## src/rtl/axi_lite_slave_regfile.sv

```systemverilog
// AXI4-Lite register-file slave with independent AW/W holding buffers,
// read-only hardware status slots and per-register write pulses.
module axi_lite_slave_regfile #(
    parameter int unsigned        DATA_W    = 32,
    parameter int unsigned        ADDR_W    = 32,
    parameter int unsigned        REG_NUM   = 16,
    parameter logic [ADDR_W-1:0]  BASE_ADDR = '0,
    parameter logic [REG_NUM-1:0] RO_MASK   = '0,
    parameter logic [DATA_W-1:0]  ERR_DATA  = DATA_W'(32'hDEAD_BEEF)
) (
    input  logic                      clk,
    input  logic                      rst,
    input  logic [ADDR_W-1:0]         awaddr,
    input  logic                      awvalid,
    output logic                      awready,
    input  logic [DATA_W-1:0]         wdata,
    input  logic [DATA_W/8-1:0]       wstrb,
    input  logic                      wvalid,
    output logic                      wready,
    output logic [1:0]                bresp,
    output logic                      bvalid,
    input  logic                      bready,
    input  logic [ADDR_W-1:0]         araddr,
    input  logic                      arvalid,
    output logic                      arready,
    output logic [DATA_W-1:0]         rdata,
    output logic [1:0]                rresp,
    output logic                      rvalid,
    input  logic                      rready,
    output logic [REG_NUM*DATA_W-1:0] reg_q,
    output logic [REG_NUM-1:0]        wr_pulse,
    input  logic [REG_NUM*DATA_W-1:0] hw_status
);

    localparam int unsigned BYTES = DATA_W / 8;
    localparam int unsigned LSB   = $clog2(BYTES);
    localparam int unsigned IDX_W = (REG_NUM > 1) ? $clog2(REG_NUM) : 1;
    localparam logic [1:0]  OKAY   = 2'b00;
    localparam logic [1:0]  SLVERR = 2'b10;

    typedef logic [IDX_W-1:0] idx_t;
    typedef struct packed {
        logic err;
        idx_t idx;
    } dec_t;

    function automatic dec_t decode(input logic [ADDR_W-1:0] a);
        logic [ADDR_W-1:0] off;
        dec_t              d;
        off   = a - BASE_ADDR;
        d.idx = off[LSB +: IDX_W];
        d.err = (a < BASE_ADDR)
              || (off[LSB-1:0] != '0)
              || ((off >> LSB) >= ADDR_W'(REG_NUM));
        return d;
    endfunction

    logic [DATA_W-1:0]  regs_q [REG_NUM];
    logic [DATA_W-1:0]  regs_d [REG_NUM];
    logic [DATA_W-1:0]  hw_arr [REG_NUM];

    logic               aw_full_q, aw_full_d;
    logic [ADDR_W-1:0]  awaddr_q, awaddr_d;
    logic               w_full_q, w_full_d;
    logic [DATA_W-1:0]  wdata_q, wdata_d;
    logic [BYTES-1:0]   wstrb_q, wstrb_d;
    logic               awready_q, awready_d;
    logic               wready_q, wready_d;
    logic               bvalid_q, bvalid_d;
    logic [1:0]         bresp_q, bresp_d;
    logic [REG_NUM-1:0] wr_pulse_q, wr_pulse_d;

    logic               arready_q, arready_d;
    logic               rvalid_q, rvalid_d;
    logic [1:0]         rresp_q, rresp_d;
    logic [DATA_W-1:0]  rdata_q, rdata_d;

    dec_t wdec;
    dec_t rdec;
    logic commit;

    assign wdec   = decode(awaddr_q);
    assign rdec   = decode(araddr);
    assign commit = aw_full_q && w_full_q && !bvalid_q;

    for (genvar i = 0; i < REG_NUM; i++) begin : g_slot
        assign hw_arr[i] = hw_status[i*DATA_W +: DATA_W];
        assign reg_q[i*DATA_W +: DATA_W] = RO_MASK[i] ? '0 : regs_q[i];
    end

    always_comb begin
        regs_d     = regs_q;
        aw_full_d  = aw_full_q;
        awaddr_d   = awaddr_q;
        w_full_d   = w_full_q;
        wdata_d    = wdata_q;
        wstrb_d    = wstrb_q;
        bvalid_d   = bvalid_q;
        bresp_d    = bresp_q;
        wr_pulse_d = '0;

        if (bvalid_q && bready) begin
            bvalid_d = 1'b0;
        end

        if (commit) begin
            aw_full_d = 1'b0;
            w_full_d  = 1'b0;
            bvalid_d  = 1'b1;
            if (!wdec.err && !RO_MASK[wdec.idx]) begin
                bresp_d              = OKAY;
                wr_pulse_d[wdec.idx] = 1'b1;
                for (int b = 0; b < BYTES; b++) begin
                    if (wstrb_q[b]) begin
                        regs_d[wdec.idx][b*8 +: 8] = wdata_q[b*8 +: 8];
                    end
                end
            end else begin
                bresp_d = SLVERR;
            end
        end

        // Ready is high only when the buffer is empty, so capture never
        // coincides with a commit of the same buffer.
        if (awvalid && awready_q) begin
            aw_full_d = 1'b1;
            awaddr_d  = awaddr;
        end
        if (wvalid && wready_q) begin
            w_full_d = 1'b1;
            wdata_d  = wdata;
            wstrb_d  = wstrb;
        end

        awready_d = !aw_full_d;
        wready_d  = !w_full_d;
    end

    always_comb begin
        rvalid_d = rvalid_q;
        rresp_d  = rresp_q;
        rdata_d  = rdata_q;

        if (rvalid_q && rready) begin
            rvalid_d = 1'b0;
        end

        if (arvalid && arready_q) begin
            rvalid_d = 1'b1;
            if (rdec.err) begin
                rresp_d = SLVERR;
                rdata_d = ERR_DATA;
            end else if (RO_MASK[rdec.idx]) begin
                rresp_d = OKAY;
                rdata_d = hw_arr[rdec.idx];
            end else begin
                rresp_d = OKAY;
                rdata_d = regs_q[rdec.idx];
            end
        end

        arready_d = !rvalid_d;
    end

    always_ff @(posedge clk) begin
        if (rst) begin
            for (int i = 0; i < REG_NUM; i++) begin
                regs_q[i] <= '0;
            end
            aw_full_q  <= 1'b0;
            awaddr_q   <= '0;
            w_full_q   <= 1'b0;
            wdata_q    <= '0;
            wstrb_q    <= '0;
            awready_q  <= 1'b0;
            wready_q   <= 1'b0;
            bvalid_q   <= 1'b0;
            bresp_q    <= '0;
            wr_pulse_q <= '0;
            arready_q  <= 1'b0;
            rvalid_q   <= 1'b0;
            rresp_q    <= '0;
            rdata_q    <= '0;
        end else begin
            regs_q     <= regs_d;
            aw_full_q  <= aw_full_d;
            awaddr_q   <= awaddr_d;
            w_full_q   <= w_full_d;
            wdata_q    <= wdata_d;
            wstrb_q    <= wstrb_d;
            awready_q  <= awready_d;
            wready_q   <= wready_d;
            bvalid_q   <= bvalid_d;
            bresp_q    <= bresp_d;
            wr_pulse_q <= wr_pulse_d;
            arready_q  <= arready_d;
            rvalid_q   <= rvalid_d;
            rresp_q    <= rresp_d;
            rdata_q    <= rdata_d;
        end
    end

    assign awready  = awready_q;
    assign wready   = wready_q;
    assign bvalid   = bvalid_q;
    assign bresp    = bresp_q;
    assign wr_pulse = wr_pulse_q;
    assign arready  = arready_q;
    assign rvalid   = rvalid_q;
    assign rresp    = rresp_q;
    assign rdata    = rdata_q;

endmodule

```

## config.mk

```make
export PLATFORM = ihp-sg13g2
export DESIGN_NAME = axi_lite_slave_regfile
export DESIGN_NICKNAME = d
export VERILOG_FILES = /design/src/rtl/axi_lite_slave_regfile.sv
export SDC_FILE = /design/constraint.sdc
export NUM_CORES = 1
export LEC_CHECK = 0
export BUFFER_PORTS_ARGS = -buffer_cell sg13g2_buf_4
export CORE_AREA = 18 18 421 384
export DETAILED_ROUTE_END_ITERATION = 6
export DIE_AREA = 0 0 439 402
export PLACE_DENSITY = 0.77
export SLEW_MARGIN = 15
export SYNTH_ARGS = -nofsm -noshare
export SYNTH_HDL_FRONTEND = slang
export SYNTH_SLANG_ARGS = --single-unit
```

## constraint.sdc

```tcl
create_clock -name clk -period 4.2 [get_ports clk]
set_clock_uncertainty 0.2 [all_clocks]
set_input_delay 0.84 -clock clk [delete_from_list [all_inputs] [get_ports clk]]
set_output_delay 0.84 -clock clk [all_outputs]
set_load 0.05 [all_outputs]
```

# Yosys cells after proc, flatten, opt, wreduce, memory -nomap -nowiden

Memory sizes are Yosys's and may differ from the RTL's. A register that Yosys moved wholly into a read port is not among the register bits.
Cells that the tools add are included.

Input bits: 619
Flip-flop bits (word level): 639
Word-level logic and storage cells: 113
Memories: 2
Bits in read-only memories: 32

Memory list:

| name            | depth | bits a word | read ports | clocked after Yosys merged registers in | write ports | line | text |
|---|---|---|---|---|---|---|---|
| (no name shown) | 16    | 1           | 1          | 0                                       | 0           | 153  | `end else if (RO_MASK[rdec.idx]) begin` |
| (no name shown) | 16    | 1           | 1          | 1                                       | 0           | 110  | `if (!wdec.err && !RO_MASK[wdec.idx]) begin` |

Magnitude comparators: 8
Reduce and logical (&&, ||, !) cells: 23
Bitwise operators: 4
Mux-type cells: 46

Operators by type and width:

| operator              | number |
|---|---|
| $mux W512             | 10 |
| $bwmux W512           | 4 |
| $demux W32 S4         | 4 |
| $bmux W32 S4          | 2 |
| $mux W32              | 7 |
| $ge A30 B5 Y1 const B | 2 |
| $mux W24              | 1 |
| $mux W16              | 1 |
| $mux W1               | 11 |
| $ge A5 B5 Y1 const B  | 2 |
| $logic_and A1 B1 Y1   | 10 |
| $lt A4 B5 Y1 const B  | 2 |
| $not A4 Y5            | 2 |
| $mux W4               | 2 |
| $mux W8               | 1 |
| $logic_not A1 Y1      | 6 |
| $reduce_bool A2 Y1    | 3 |
| $lt A5 B1 Y1 const B  | 1 |
| $demux W1 S4          | 1 |
| $ge A4 B1 Y1 const B  | 1 |
| $mux W2               | 2 |
| $reduce_or A3 Y1      | 1 |
| $logic_or A1 B1 Y1    | 2 |
| $not A1 Y1            | 2 |
| $reduce_and A2 Y1     | 1 |

# Logic depth before layout (Yosys ltp)

Gate-level depths: netlist of the first run.

Word-level depth: 19
Depth in mapped cells: 8
Gate-level depth less buffers: 4

# Worst setup path before layout of the first run

Ideal clock, no wire load.

Path type: input to register
Start point: in araddr[2]
End point: reg rdata_q[12] (netlist: rdata[12])
Setup slack: 2,063 ps
Required time: 3,866 ps
Buffers on the path: 3
Arrival time: 1,803 ps
Stages on the path: 7
Path through: buf_2 > buf_2 > buf_2 > mux4_1 > nand2b_1 > o21ai_1 > a221oi_1

Cells in the longest elaborated chain, start to end: 6
Elaborated cells between the ends (all ways): 13
Those cells by class: 1 x order compare; 9 x mux; 1 x bitwise; 1 x reduce/logical; 1 x memory

Ends and longest elaborated chain:

| what                                                                  | line | text |
|---|---|---|
| start, declared                                                       | 23   | `input logic [ADDR_W-1:0] araddr,` |
| parallel branches: the longest is 5 deep, another holds $ge A30 B5 Y1 | --   |  |
| $mux W32 *                                                            | 150  | `if (rdec.err) begin` |
| end signal, assigned                                                  | 199  | `rdata_q <= rdata_d;` |
| end, declared                                                         | 76   | `logic [DATA_W-1:0] rdata_q, rdata_d;` |

Every way passes the cells marked *. The select of a mux whose other input is x is not followed.
A chain may end at the register's enable or synchronous reset.

# Worst setup path in the final report of the first run

Start point: reg awaddr_q[14]
End point: reg regs_q, in the netlist reg_q[468]

Cells in the longest elaborated chain, start to end: 5

Ends and longest elaborated chain:

| what                               | line | text |
|---|---|---|
| start, declared                    | 63   | `logic [ADDR_W-1:0] awaddr_q, awaddr_d;` |
| start signal, assigned             | 187  | `awaddr_q <= awaddr_d;` |
| $ge A30 B5 Y1                      | 54   | `\|\| ((off >> LSB) >= ADDR_W'(REG_NUM));` |
| $logic_or A1 B1 Y1                 | 54   |  |
| $logic_not A1 Y1                   | 110  |  |
| $logic_and A1 B1 Y1                | 110  |  |
| $reduce_and A2 Y1 (no source line) | --   |  |
| end signal, assigned               | 185  | `regs_q <= regs_d;` |
| end, declared                      | 58   | `logic [DATA_W-1:0] regs_q [REG_NUM];` |

Every way passes these cells.

==> results.md, run 1 <==
- The portion of netlist area occupied by mux cells is 24.8%.
- The flow ran to the end, but the final reports show violations.
- The worst slew margin relative to its limit is 60.9%.
- The initialized floorplan defines 96 standard-cell rows.
- Counting cells, the worst reg-to-reg path comes to 7.
- The critical path contains buffers and inverters numbering 3 combined.
- No sink is reached through more buffers than the 3 on the longest clock path.
- The worst path uses 68.9% of the clock period.
- The post-cts repair resize count is 0.
- The wire length of the first global-routing pass is 236,000 um.
- The final standard cell area without fillers is 76,900 um^2.
- Synthesis produced 2,682 cells.
- The delay of the slowest cell on the worst path is 0.81 ns.
- The path class of the tightest hold or removal check is flop to flop.
- The synthesized design devotes to its leading area cell type 53.7% of total area.
- For this run, design rule violations remaining after detail routing come to 0.
- The first-pass iteration count of the detailed router is 5.
- For this block, the routed nets add up to 174,000 um of wire.
- By startpoint and endpoint, the worst setup path is classified as flop to flop.
- The number of max-slew violations in the final report is 0.
- In the layout the commonest cells are sg13g2_buf_4, sg13g2_dfrbpq_1, sg13g2_tiehi, sg13g2_nor2b_1, sg13g2_mux2_1.
- At the worst endpoint, the arrival time is 2.90 ns.
- Setup slack on the worst reg-to-reg path comes out at 1.31 ns.
- The initial core utilization is 39.7%.
- Among all stages on the critical path, the largest delay is contributed by sg13g2_nand4_1.
- Based on the critical path, the design can be clocked at up to 0.346 GHz.
- Global routing used 0.297% of the available Metal4 tracks.
- The commonest non-fill, non-tap cell in the layout is sg13g2_buf_4.
- The total placed instance area is 72,500 um^2.
- The warning count from the yosys run is 1.
- The worst setup path is launched from a flop.
- The final weighted congestion in routability-driven placement is 0.611.
- Global routing used 23.8% of the available Metal3 tracks.
- Summing the areas of all xor and xnor instances in the mapped netlist gives 0% of the synthesized area.
- The max-fanout violation count is 1.
- The maximum number of pins on one net before global-route repair is 17.
- Walking the worst path, the cells encountered are nor4_1 -> and4_1 -> buf_1 -> buf_1 -> buf_1 -> nand4_1 -> mux2_1.
- The final-report hold violation count is 0.
- The cell area after synthesis is 58,100 um^2.
- The required time at the worst-slack endpoint is 4.21 ns.
- The endpoint of the worst-slack reg-to-reg timing path is reg_q[468].
- The number of cells traversed by the worst hold path is 2.
- For this run, the share of the core covered by cells in the final layout is 52.6%.
- The global router's overall resource usage is 12.3%.
- The biggest area contributor in the post-synthesis netlist is sg13g2_dfrbpq_1.
- After clock tree synthesis, the setup repair step added 0 buffers.
- The transition time at the pin with the least slew margin is 0.980 ns.
- The total area inside the core boundary comes to 146,000 um^2.
- Detailed routing inserted a total of 24,360 vias.
- The post-CTS clock slew at the launch and capture registers of the worst setup and hold paths is 0.02 ns.
- The static power due to leakage is 4910 nW.
- The inserted tap cell count is 0.
- Summed over all failing endpoints, the final setup total negative slack is 0 ns.
- TritonCTS built the clock tree.
- The final layout contains 4,757 nets.
- Synthesis instantiated 28 different standard cells from the library.
- The count of antenna-violating nets left after detailed routing is 0.
- After synthesis, flip-flops and latches occupy 53.7% of the total area.
- After filler insertion, the fill cell instance count of the layout stands at 7,736.
- The total overflow reported by the global router is 0.
- Detailed placement finished with a half-perimeter wire length of 142,000 um.
- The later-pin clock latency in the skew report is 0.35 ns.
- After synthesis, the largest family of logic cells by area is multiplexers.
- The max-capacitance violation count is 0.
- After synthesis, the cell types taking the most area are sg13g2_dfrbpq_1, sg13g2_mux2_1, sg13g2_nor2b_1.
- In the final layout, the share of cells above drive strength 1 is 18.9%.
- The worst-case IR drop observed on VDD is 5730 uV.
- Using the TritonRoute via totals, the vias-per-cell ratio works out to 5.89.
- The routed design could run at a clock period as short as 2.89 ns.
- The area growth from synthesis to layout is 32.4%.
- The die boundary height is 402 um.
- The average size of a mapped cell is 21.7 um^2.
- After synthesis the netlist holds a flip-flop and latch count of 637.
- The number of global-route vias before repair was 25,027.
- Buffers placed on the I/O ports in this run total 673.
- The largest fanout of any net on the critical path is 8.
- The number of antenna violations at the first check in global routing is 0.
- In the synthesized netlist the dominant register cell turns out to be sg13g2_dfrbpq_1.
- The number of antenna diodes in the final layout is 0.
- The top-level port count is 1,188.
- For this design, the CTS-stage hold fixing added 0 buffers.
- After detailed routing, the average wire length per cell comes to 42.1 um.
- In this design, the largest share of critical-path delay is due to simple AND/OR/NAND/NOR gates.
- The H-tree depth is 4.
- The launch point of the worst hold path is wdata_q[11].
- The post-synthesis simple-gate area fraction is 13.8%.
- Setup violations remaining at the end of the flow were counted as 0.
- The horizontal die dimension is 439 um.
- The worst slack at placement is 1.28 ns.
- The tree is rooted in a sg13g2_buf_16.
- Clock tree synthesis found a total of 637 sinks.
- For hold timing, the worst endpoint is wdata_q[11].
- The final reports fail on max-fanout violations.
- The global routing stage identified its most utilized layer as Metal2.
- The launch point of the worst reg-to-reg path is awaddr_q[14].
- The nature of the critical path endpoint is a flop.
- The number of DRC violations after detailed-routing iteration 0 is 1,460.
- The Metal2 track demand over resource in global routing is 24.9%.
- The synthesized netlist devotes 3.17% of its cell area to compound gates.
- After layout, the worst setup slack is 1.31 ns.
- The die covers 176,000 um^2.
- For this design the ratio of total power to cell area is 185 nW/um^2.
- In this design, the critical path's most frequently occurring cell is sg13g2_buf_1.
- Setup repair after global routing left no endpoint under its margin.
- TritonCTS created 97 clock buffers.
[cells by family (layout without fill, tap and decap cells)]
family	after synthesis	after routing
other	2	639
AND/OR/NAND/NOR	894	894
multiplexers	652	652
AO/OA/AOI/OAI	185	185
flip-flops	637	637
buffers and inverters	312	1130
[per-stage QoR]
step	power, mW	hold slack (ns)	instances
floorplan	8.80	0.0755	3319
global placement	9.00	0.0811	4039
detailed placement	9.01	0.0879	4039
CTS	14.2	0.0950	4137
global route	14.5	0.103	4137
finish	14.2	0.0951	4137
[sequential cells by signal, indices dropped and copies added, names as in the netlist, 4 cells and up]
register  flops
rdata        32
awaddr_q     32
reg_q       512
wdata_q      32
wr_pulse     16
wstrb_q       4
[cells in the mapped netlist (14+ instances only)]
| cell | n |
|---|---|
| sg13g2_nand2b_1 | 30 |
| sg13g2_o21ai_1 | 53 |
| sg13g2_mux4_1 | 128 |
| sg13g2_and2_1 | 14 |
| sg13g2_nor2b_1 | 573 |
| sg13g2_dfrbpq_1 | 637 |
| sg13g2_a21oi_1 | 95 |
| sg13g2_buf_2 | 118 |
| sg13g2_a221oi_1 | 25 |
| sg13g2_nor3_1 | 17 |
| sg13g2_nand4_1 | 66 |
| sg13g2_nor4_1 | 23 |
| sg13g2_nor2_1 | 16 |
| sg13g2_mux2_1 | 524 |
| sg13g2_nand2_1 | 143 |
| sg13g2_buf_1 | 181 |
[layer usage]
metal / wire [um] / share of wire (%) / vias up
Metal5: 1030 / 0.59 / -
Metal4: 4480 / 2.6 / 39
Metal3: 93300 / 54 / 596
Metal2: 75500 / 43 / 11499
Metal1: - / - / 12226
[worst register-to-register path, delay by kind of cell (launching register included)]
kind / cells / stage delay [ns]
multiplexers: 1 / 0.29
flip-flops: 1 / 0.18
AND/OR/NAND/NOR: 3 / 1.42
buffers and inverters: 3 / 0.66
[power breakdown]
part           switching (mW)  internal (mW)
combinational           0.393          0.266
clock                    1.85           3.37
sequential             0.0227           8.28
total                    2.27           11.9
[worst max-delay path by stage]
stage                       from    endpoint  slack, ns  cells after the start
finish              awaddr_q[14]  reg_q[468]       1.31                      7
floorplan              araddr[2]   rdata[12]       2.06                      7
global placement             rst  reg_q[363]       1.33                     11
detailed placement           rst  reg_q[363]       1.28                     11
CTS                 awaddr_q[14]  reg_q[468]       1.28                      7
global route        awaddr_q[14]  reg_q[466]       1.09                      7
[layout make-up]
class | instances | area, um^2 | share of cell area [%]
clock buffers | 98 | 4420 | 5.75
inverters | 3 | 16.3 | 0.0212
multi-input cells | 1731 | 24300 | 31.5
flip-flops and latches | 637 | 31200 | 40.6
tie cells | 639 | 4640 | 6.03
repair buffers | 1029 | 12400 | 16.1
Power figures use the tool's default switching activity.
==> run 2, diff against run 1 <==
ABC_AREA = 1   (was not set)
CORE_AREA = 18 18 453 413   (was 18 18 421 384)
DIE_AREA = 0 0 471 431   (was 0 0 439 402)
clock period = 2.4 ns   (was 4.2 ns; I/O delays follow)
==> run 2 against run 1 <==
  * The flow still finishes with violations (max-fanout violations)
  * Global-route usage is 0.58 points higher
  * Cell area rose by 11%
  * Clock power up 76%
  * Register-to-register slack got worse by 1.2 ns
  * Sequential share of layout area is 4.1 points lower
  * Utilization decreased by 2.5 points
  * Critical path depth increased by 6
==> results.md, run 2 <==
- The run finished, with violations left.
- The checks that failed: max-fanout violations.
- Timing would allow up to 0.443 GHz.
- In the final layout, the share of cells above drive strength 1 is 22.2%.
- The most instantiated flip-flop cell in the synthesis netlist is sg13g2_dfrbpq_1.
- The sequential area share after synthesis is 46.0%.
- The area fraction of the dominant cell type after synthesis is 46.0%.
- At the end of the flow the core is filled with cells to 50.1%.
- The number of global-route vias before repair came to 33,786.
- The count of nets after finishing is 7,107.
- In the routed layout, each cell is associated on average with a via count of 5.33.
- The first TritonRoute pass finished after 5 iterations.
- For the final routed database, the setup TNS stands at 0 ns.
- Net switching is 17.6% of the power.
- The transition time at the pin with the least slew margin is 0.493 ns.
- The finished layout holds 6,487 standard cells, fillers aside.
- Once placement completed, the tool counted placed cells totaling 6,379.
- Setup repair after global routing left no endpoint under its margin.
- The number of max-slew violations in the final report is 0.
- Summing over every cut layer, the via total after detailed routing is 34,577.
- TritonCTS built the clock tree.
- The dominant cell by count in the synthesized netlist is sg13g2_nand2_1.
- The number of instances in the synthesized netlist is 4,898.
- The nature of the critical path endpoint is a flop.
- The count of nets left with antenna violations once routing finished came out at 0.
- The maximum number of pins on one net before global-route repair is 17.
- For the worst setup path, the data required time is 2.43 ns.
- The later-pin clock latency in the skew report is 0.36 ns.
- The average wire length per cell after detail routing is 32.0 um.
- Wire segments on Metal4 add up to 8730 um in the final route.
- Relative to the synthesized area, the layout overhead comes to 26.3%.
- The number of antenna violations at the first check in global routing is 0.
- The number of buffers on the longest clock path is 3.
- For this design the top-level I/O count stands at 1,188.
- The inserted tap cell count is 0.
- In this run the tool buffered the top-level ports with 673 buffer cells.
- The H-tree depth is 4.
- The initial utilization of the core area, before any placement, comes to 39.7%.
- The cell area after synthesis is 67,800 um^2.
- The average size of a mapped cell is 13.8 um^2.
- The number of inserted diodes is 0.
- The HPWL after detailed placement is 173,000 um.
- The number of design rule violations left after detail routing is 0.
- For this design, the sink count on the clock tree is 637.
- In the layout the commonest cells are sg13g2_nand2_1, sg13g2_buf_4, sg13g2_nor2_1, sg13g2_dfrbpq_1, sg13g2_tiehi.
- The worst slack at placement is 0.0796 ns.
- The final-report hold violation count is 0.
- The count of standard-cell rows is 104.
- Synthesis inferred 637 register bits.
- The final layout contains routed wiring with a total length of 208,000 um.
- The design internal power is 20.8 mW.
- The register share of total power is 57.7%.
- Overall power consumption after layout is estimated at 25.3 mW.
- The number of fill cells in the layout is 9,853.
- Dividing total power by cell area gives a power density of 296 nW/um^2.
- The max-capacitance violation count is 0.
- IR analysis of the VDD net gives a maximum drop of 9090 uV.
- The worst path uses 94.0% of the clock period.
- In the final routing, the length of wire on Metal2 measures 84,000 um.
- Of all cell types, the one taking the most synthesized area is sg13g2_dfrbpq_1.
- Of all nets on the critical path, the largest fanout is 8.
- Counting distinct cell types in the post-synthesis netlist gives 25.
- The tree is rooted in a sg13g2_buf_16.
- The first global-routing pass estimated 288,000 um of wire.
- The total overflow reported by the global router is 0.
- The horizontal die dimension is 471 um.
- In this run, the combinational gates consume 5.8% of the power.
- By area the synthesized netlist is led by sg13g2_dfrbpq_1, sg13g2_nand2_1, sg13g2_nor2_1.
- The analysis attributes to cell leakage a power of 5920 nW.
- In this run the tightest slew margin relative to its limit is 80.3%.
- The launching element type of the critical path is a flop.
- The area of the die is 203,000 um^2.
- Clock-pin slew was measured on the worst setup and hold paths at 0.03 ns.
- Leaving out fill and tap cells, the most frequent cell in the layout is sg13g2_nand2_1.
- The clock network burns 36.5% of the power.
- The number of DRC violations after detailed-routing iteration 0 is 2,205.
- After floorplanning, the core was sized to cover 171,000 um^2.
- The worst min-delay path class is flop to flop.
- The max-fanout violation count is 1.
- The routed design could run at a clock period as short as 2.26 ns.
- The arrival time at the worst endpoint is 2.28 ns.
- Post-CTS repair changed the size of 0 cells.
- The number of buffers created by CTS is 97.
- The number of flip-flops under the largest register name is 512.
- The setup path with the least slack is of type flop to flop.
- The die boundary height is 431 um.
- Global routing used 12.9% of the available tracks.
- For this run, the number of Yosys warnings is 1.
- The switching power summed over all nets is 4.45 mW.
- The commonest cells after synthesis are sg13g2_nand2_1, sg13g2_nor2_1, sg13g2_dfrbpq_1.
- The final worst slack is 0.144 ns.
- The final weighted congestion in routability-driven placement is 0.605.
- The detailed-routed wire length on Metal3 is 113,000 um.
- The number of endpoints failing setup at the final stage is 0.
-- run 2: changes by cell type after synthesis, moves of 128 or more --
cell,before,now
sg13g2_nor2_1,16,688
sg13g2_nand2_2,0,162
sg13g2_nor2b_1,573,31
sg13g2_inv_1,3,601
sg13g2_mux2_1,524,0
sg13g2_nand3_1,5,333
sg13g2_nand2_1,143,1051
sg13g2_o21ai_1,53,287
sg13g2_a21oi_1,95,271
sg13g2_mux4_1,128,0
sg13g2_nor2_2,0,412
-- run 2: layout make-up --
| cell class | count | area (um^2) | share of cell area, % |
|---|---|---|---|
| clock buffers | 98 | 4420 | 5.17 |
| inverters | 604 | 3300 | 3.85 |
| multi-input cells | 3243 | 27300 | 31.9 |
| flip-flops and latches | 637 | 31200 | 36.4 |
| tie cells | 639 | 4640 | 5.42 |
| repair buffers | 1266 | 14700 | 17.2 |
-- run 2: critical path, cell delays in order (launching register included) --
cell and delay (ns):
sg13g2_dfrbpq_1 0.17, sg13g2_nor2_1 0.07, sg13g2_nand3_1 0.10, sg13g2_nor2_1 0.13, sg13g2_nand2_2 0.07, sg13g2_nor2_2 0.07, sg13g2_buf_8 0.12, sg13g2_buf_1 0.17
sg13g2_buf_1 0.18, sg13g2_nand3_1 0.43, sg13g2_buf_2 0.25, sg13g2_nand2_1 0.05, sg13g2_nand2_1 0.05, sg13g2_nor2_1 0.07
-- run 2: routing by layer --
| layer | vias to the layer above | global-route usage (%) | share of wire, % |
|---|---|---|---|
| Metal5 | - | 0.299 | 0.83 |
| Metal4 | 62 | 0.413 | 4.2 |
| Metal3 | 1301 | 25.7 | 55 |
| Metal2 | 15313 | 24.9 | 40 |
| Metal1 | 17901 | - | - |
-- run 2: stage by stage --
| step | hold slack [ns] | instance area [um^2] |
|---|---|---|
| floorplan | 0.0660 | 72400 |
| global placement | 0.0760 | 81000 |
| detailed placement | 0.0805 | 81000 |
| CTS | 0.0317 | 85500 |
| global route | 0.0164 | 85600 |
| finish | 0.0854 | 85600 |
-- run 2: what timing repair did --
item	4_1_cts	5_1_grt
endpoints found under the setup margin	0	0
endpoints found under the hold margin	0	10
setup buffers	0	0
hold buffers	0	10
-- run 2: power by group through the flow --
| stage | Clock, mW | Combinational, mW | Sequential, mW |
|---|---|---|---|
| 4_1_cts | 9.25 | 1.44 | 14.6 |
| 2_1_floorplan | 0 | 0.776 | 14.7 |
| 6_report | 9.23 | 1.48 | 14.6 |
| 3_3_place_gp | 0 | 1.41 | 14.7 |
| 3_5_place_dp | 0 | 1.43 | 14.7 |
| 5_1_grt | 9.64 | 1.62 | 14.6 |
-- run 2: kinds of logic (layout without fill, tap and decap cells) --
family,count (synthesis),after routing,synth area share [%]
simple gates,2684,2684,32.8
buf+inv,1016,1968,13.7
compound gates,559,559,7.48
other cells,2,639,0.0214
flops,637,637,46.0
-- run 2: worst paths after layout --
path | slack, ns | startpoint | cells past startpoint | endpoint
setup / recovery | 0.14 | awaddr_q[19] | 13 | reg_q[331]
hold reg to reg | 0.09 | awaddr_q[7] | 2 | awaddr_q[7]
setup reg to reg | 0.14 | awaddr_q[19] | 13 | reg_q[331]
hold / removal | 0.09 | awaddr_q[7] | 2 | awaddr_q[7]
==> run 3, diff against run 2 <==
ABC_AREA = not set   (was 1)
CORE_AREA = 35 35 438 401   (was 18 18 453 413)
DIE_AREA = 0 0 473 436   (was 0 0 471 431)
PLACE_DENSITY = 0.79   (was 0.77)
==> run 3 against run 2 <==
  * The run still ends with max-fanout violations unresolved
  * Via count down 28%
  * Cell area down 8.7%
  * Register-to-register slack better by 0.11 ns
  * Routed wire length down 10%
  * Critical path depth down 5
  * Largest cell class unchanged
  * Worst setup slack better by 0.11 ns
  * Sequential share of layout area up 3.5 points
==> results.md, run 3 (synthesized netlist as in run 1, its figures left out) <==
- The setup path with the least slack is of type flop to flop.
- The signal on the critical path passes through nor4_1 -> buf_1 -> and4_1 -> buf_1 -> buf_1 -> nand4_1 -> buf_1 -> mux2_1.
- The detail route stage leaves a number of antenna-violating nets equal to 0.
- The required time at the worst-slack endpoint is 2.42 ns.
- After detailed routing, the total wire length is 187,000 um.
- In this run the most critical hold path is launched from rdata[14].
- The run finished, with violations left.
- In this run the core area contains 96 standard-cell rows.
- The tightest min-delay check is of the flop to flop type.
- The total overflow reported by the global router is 0.
- Setup violations remaining at the end of the flow were counted as 0.
- Summing internal, switching and leakage power gives 24.9 mW.
- The worst hold path passes through 2 cells.
- In this run the deepest clock path goes through 3 buffers.
- The slack of the worst reg-to-reg path is 0.25 ns.
- The delay of the slowest cell on the worst path is 0.30 ns.
- During I/O placement, the number of pins put on the boundary was 1,188.
- The share of the cycle needed by the critical path after routing is 89.5%.
- The most repeated library cell on the critical path is sg13g2_buf_1.
- The post-CTS clock slew at the launch and capture registers of the worst setup and hold paths is 0.02 ns.
- The static power due to leakage is 4860 nW.
- Entering global routing, the biggest net connects 17 pins.
- Setup repair after global routing left no endpoint under its margin.
- The die covers 206,000 um^2.
- During placement, the flow inserted port buffers numbering 673.
- The worst path in the final design needs a cycle of 2.15 ns, including I/O delays and setup.
- Max-cap violations in this run came to 0.
- The number of antenna violations at the first check in global routing came to 1.
- For this design, the slowest cell found on the critical path is sg13g2_and4_1.
- The arrival time at the worst endpoint is 2.17 ns.
- The library cells used most frequently in the layout, excluding fill and tap cells, are sg13g2_buf_4, sg13g2_dfrbpq_1, sg13g2_tiehi, sg13g2_nor2b_1, sg13g2_mux2_1.
- In this run the number of H-tree levels came out at 4.
- The post-cts repair resize count is 0.
- The post-route netlist has 21.1% of its cells at a drive strength greater than 1.
- The initial core utilization is 39.7%.
- Dividing the detail-routed via count by the number of cells gives 5.93.
- The number of flip-flops under the largest register name is 512.
- The clock net sink count is 637.
- Dividing the detail-routed wire length by the instance count gives 44.3 um.
- The standard cell core area is 146,000 um^2.
- The final-report hold violation count is 0.
- The destination of the worst hold path is rdata[14].
- The global router's overall resource usage is 11.4%.
- The timing-limited maximum frequency is 0.465 GHz.
- The net count of the finished layout is 4,838.
- The die boundary height is 436 um.
- The commonest non-fill, non-tap cell in the layout is sg13g2_buf_4.
- The checks that failed: max-fanout violations.
- In this run the tightest slew margin relative to its limit is 74.1%.
- Tap insertion was completed with 0 tapcells.
- For the worst-skew pair, the clock arrives at the later sink with an insertion delay of 0.36 ns.
- The number of max-slew violations in the final report is 0.
- The setup TNS is 0 ns.
- Routability-driven placement finished with a final weighted congestion of 0.637.
- The layout has 7,660 filler cells.
- STA classifies the critical path startpoint as a flop.
- The maximum vdd drop is 7460 uV.
- In this run the worst path has a maximum fanout of 8.
- The worst register-to-register path has a depth of 8.
- At the pin with the least slew margin, the transition time is 0.650 ns.
- The library cell used as clock root buffer is sg13g2_buf_16.
- The wire length of the first global-routing pass is 252,000 um.
- The endpoint of the worst-slack reg-to-reg timing path is reg_q[347].
- The growth of design area from synthesis to finish is 34.5%.
- The number of buffers created by CTS is 97.
- The number of global-route vias before repair is 25,997.
- TritonCTS built the clock tree.
- The max-fanout violation count is 1.
- The launch point of the worst reg-to-reg path is awaddr_q[14].
- After detailed routing, the number of remaining DRC violations is 0.
- The number of DRC violations after detailed-routing iteration 0 is 1,479.
- The nature of the critical path endpoint is a flop.
- The first-pass iteration count of the detailed router is 5.
- The HPWL after detailed placement is 154,000 um.
- The number of inserted diodes is 0.
- Power spread over the standard cell area amounts to 318 nW/um^2.
- The detailed router placed 25,005 vias in this run.
- The die is 473 um wide.
==> run 3: cell count changes in the layout (fill, tap and decap cells not counted), moves of 128 or more <==
cell            before  now
sg13g2_nand3_1     333    5
sg13g2_nor2b_1      31  573
sg13g2_nor2_1      688   16
sg13g2_inv_1       601    3
sg13g2_buf_1       494  295
sg13g2_a21oi_1     271   95
sg13g2_mux2_1        0  524
sg13g2_o21ai_1     287   53
sg13g2_nand2_1    1051  143
sg13g2_mux4_1        0  128
sg13g2_nand2_2     162    0
sg13g2_nor2_2      412    0
==> run 3: power by group <==
part | total [mW] | internal, mW | switching, mW
registers | 14.5 | 14.5 | 0.0389
logic | 1.22 | 0.515 | 0.707
clock network | 9.12 | 5.90 | 3.22
total | 24.9 | 20.9 | 3.96
==> run 3: repair_timing <==
action                    in CTS  in global routing
hold endpoints to repair      20                  4
hold buffers                  20                  4
setup buffers                  0                  0
==> run 3: critical path: cells and delay by family (launching register included) <==
family        cells  cell delay (ns)
flops             1             0.18
buf+inv           4             0.71
simple gates      3             0.75
mux               1             0.18
==> run 3: area by class of cell <==
cell class / count / area (um^2) / share of cell area [%]
Timing Repair Buffer: 1110 / 13600 / 17.4
Tie cell: 639 / 4640 / 5.94
Inverter: 3 / 16.3 / 0.0209
Sequential cell: 637 / 31200 / 39.9
Multi-Input combinational cell: 1731 / 24300 / 31.0
Clock buffer: 98 / 4420 / 5.66
==> run 3: worst max-delay path by stage <==
stage	start	endpoint	slack, ns	cells after the start
4_1_cts	awaddr_q[14]	reg_q[348]	0.22	8
3_5_place_dp	araddr[18]	rdata[6]	0.17	8
6_report	awaddr_q[14]	reg_q[347]	0.25	8
5_1_grt	awaddr_q[14]	reg_q[348]	0.11	8
2_1_floorplan	araddr[2]	rdata[12]	0.62	7
3_3_place_gp	araddr[16]	rdata[0]	0.22	7
==> run 3: through the flow <==
| step | hold slack [ns] | area, um^2 | setup slack [ns] | std cells | utilization [%] |
|---|---|---|---|---|---|
| 2_1_floorplan | 0.0755 | 62700 | 0.623 | 3319 | - |
| 3_3_place_gp | 0.0806 | 73300 | 0.222 | 4096 | 50.2 |
| 3_5_place_dp | 0.0845 | 73300 | 0.169 | 4096 | 50.2 |
| 4_1_cts | 0.00361 | 78100 | 0.219 | 4214 | 53.4 |
| 5_1_grt | 0.00385 | 78100 | 0.115 | 4218 | 53.5 |
| 6_report | 0.0887 | 78100 | 0.251 | 4218 | 53.5 |
==> run 3: per-layer routing <==
metal	up-vias	track usage, %	part of all wire, %	routed length [um]
Metal1	12399	-	-	-
Metal2	11854	22.6	42	79100
Metal3	726	22.4	55	102000
Metal4	26	0.402	2.9	5430
Metal5	-	0	0.16	306
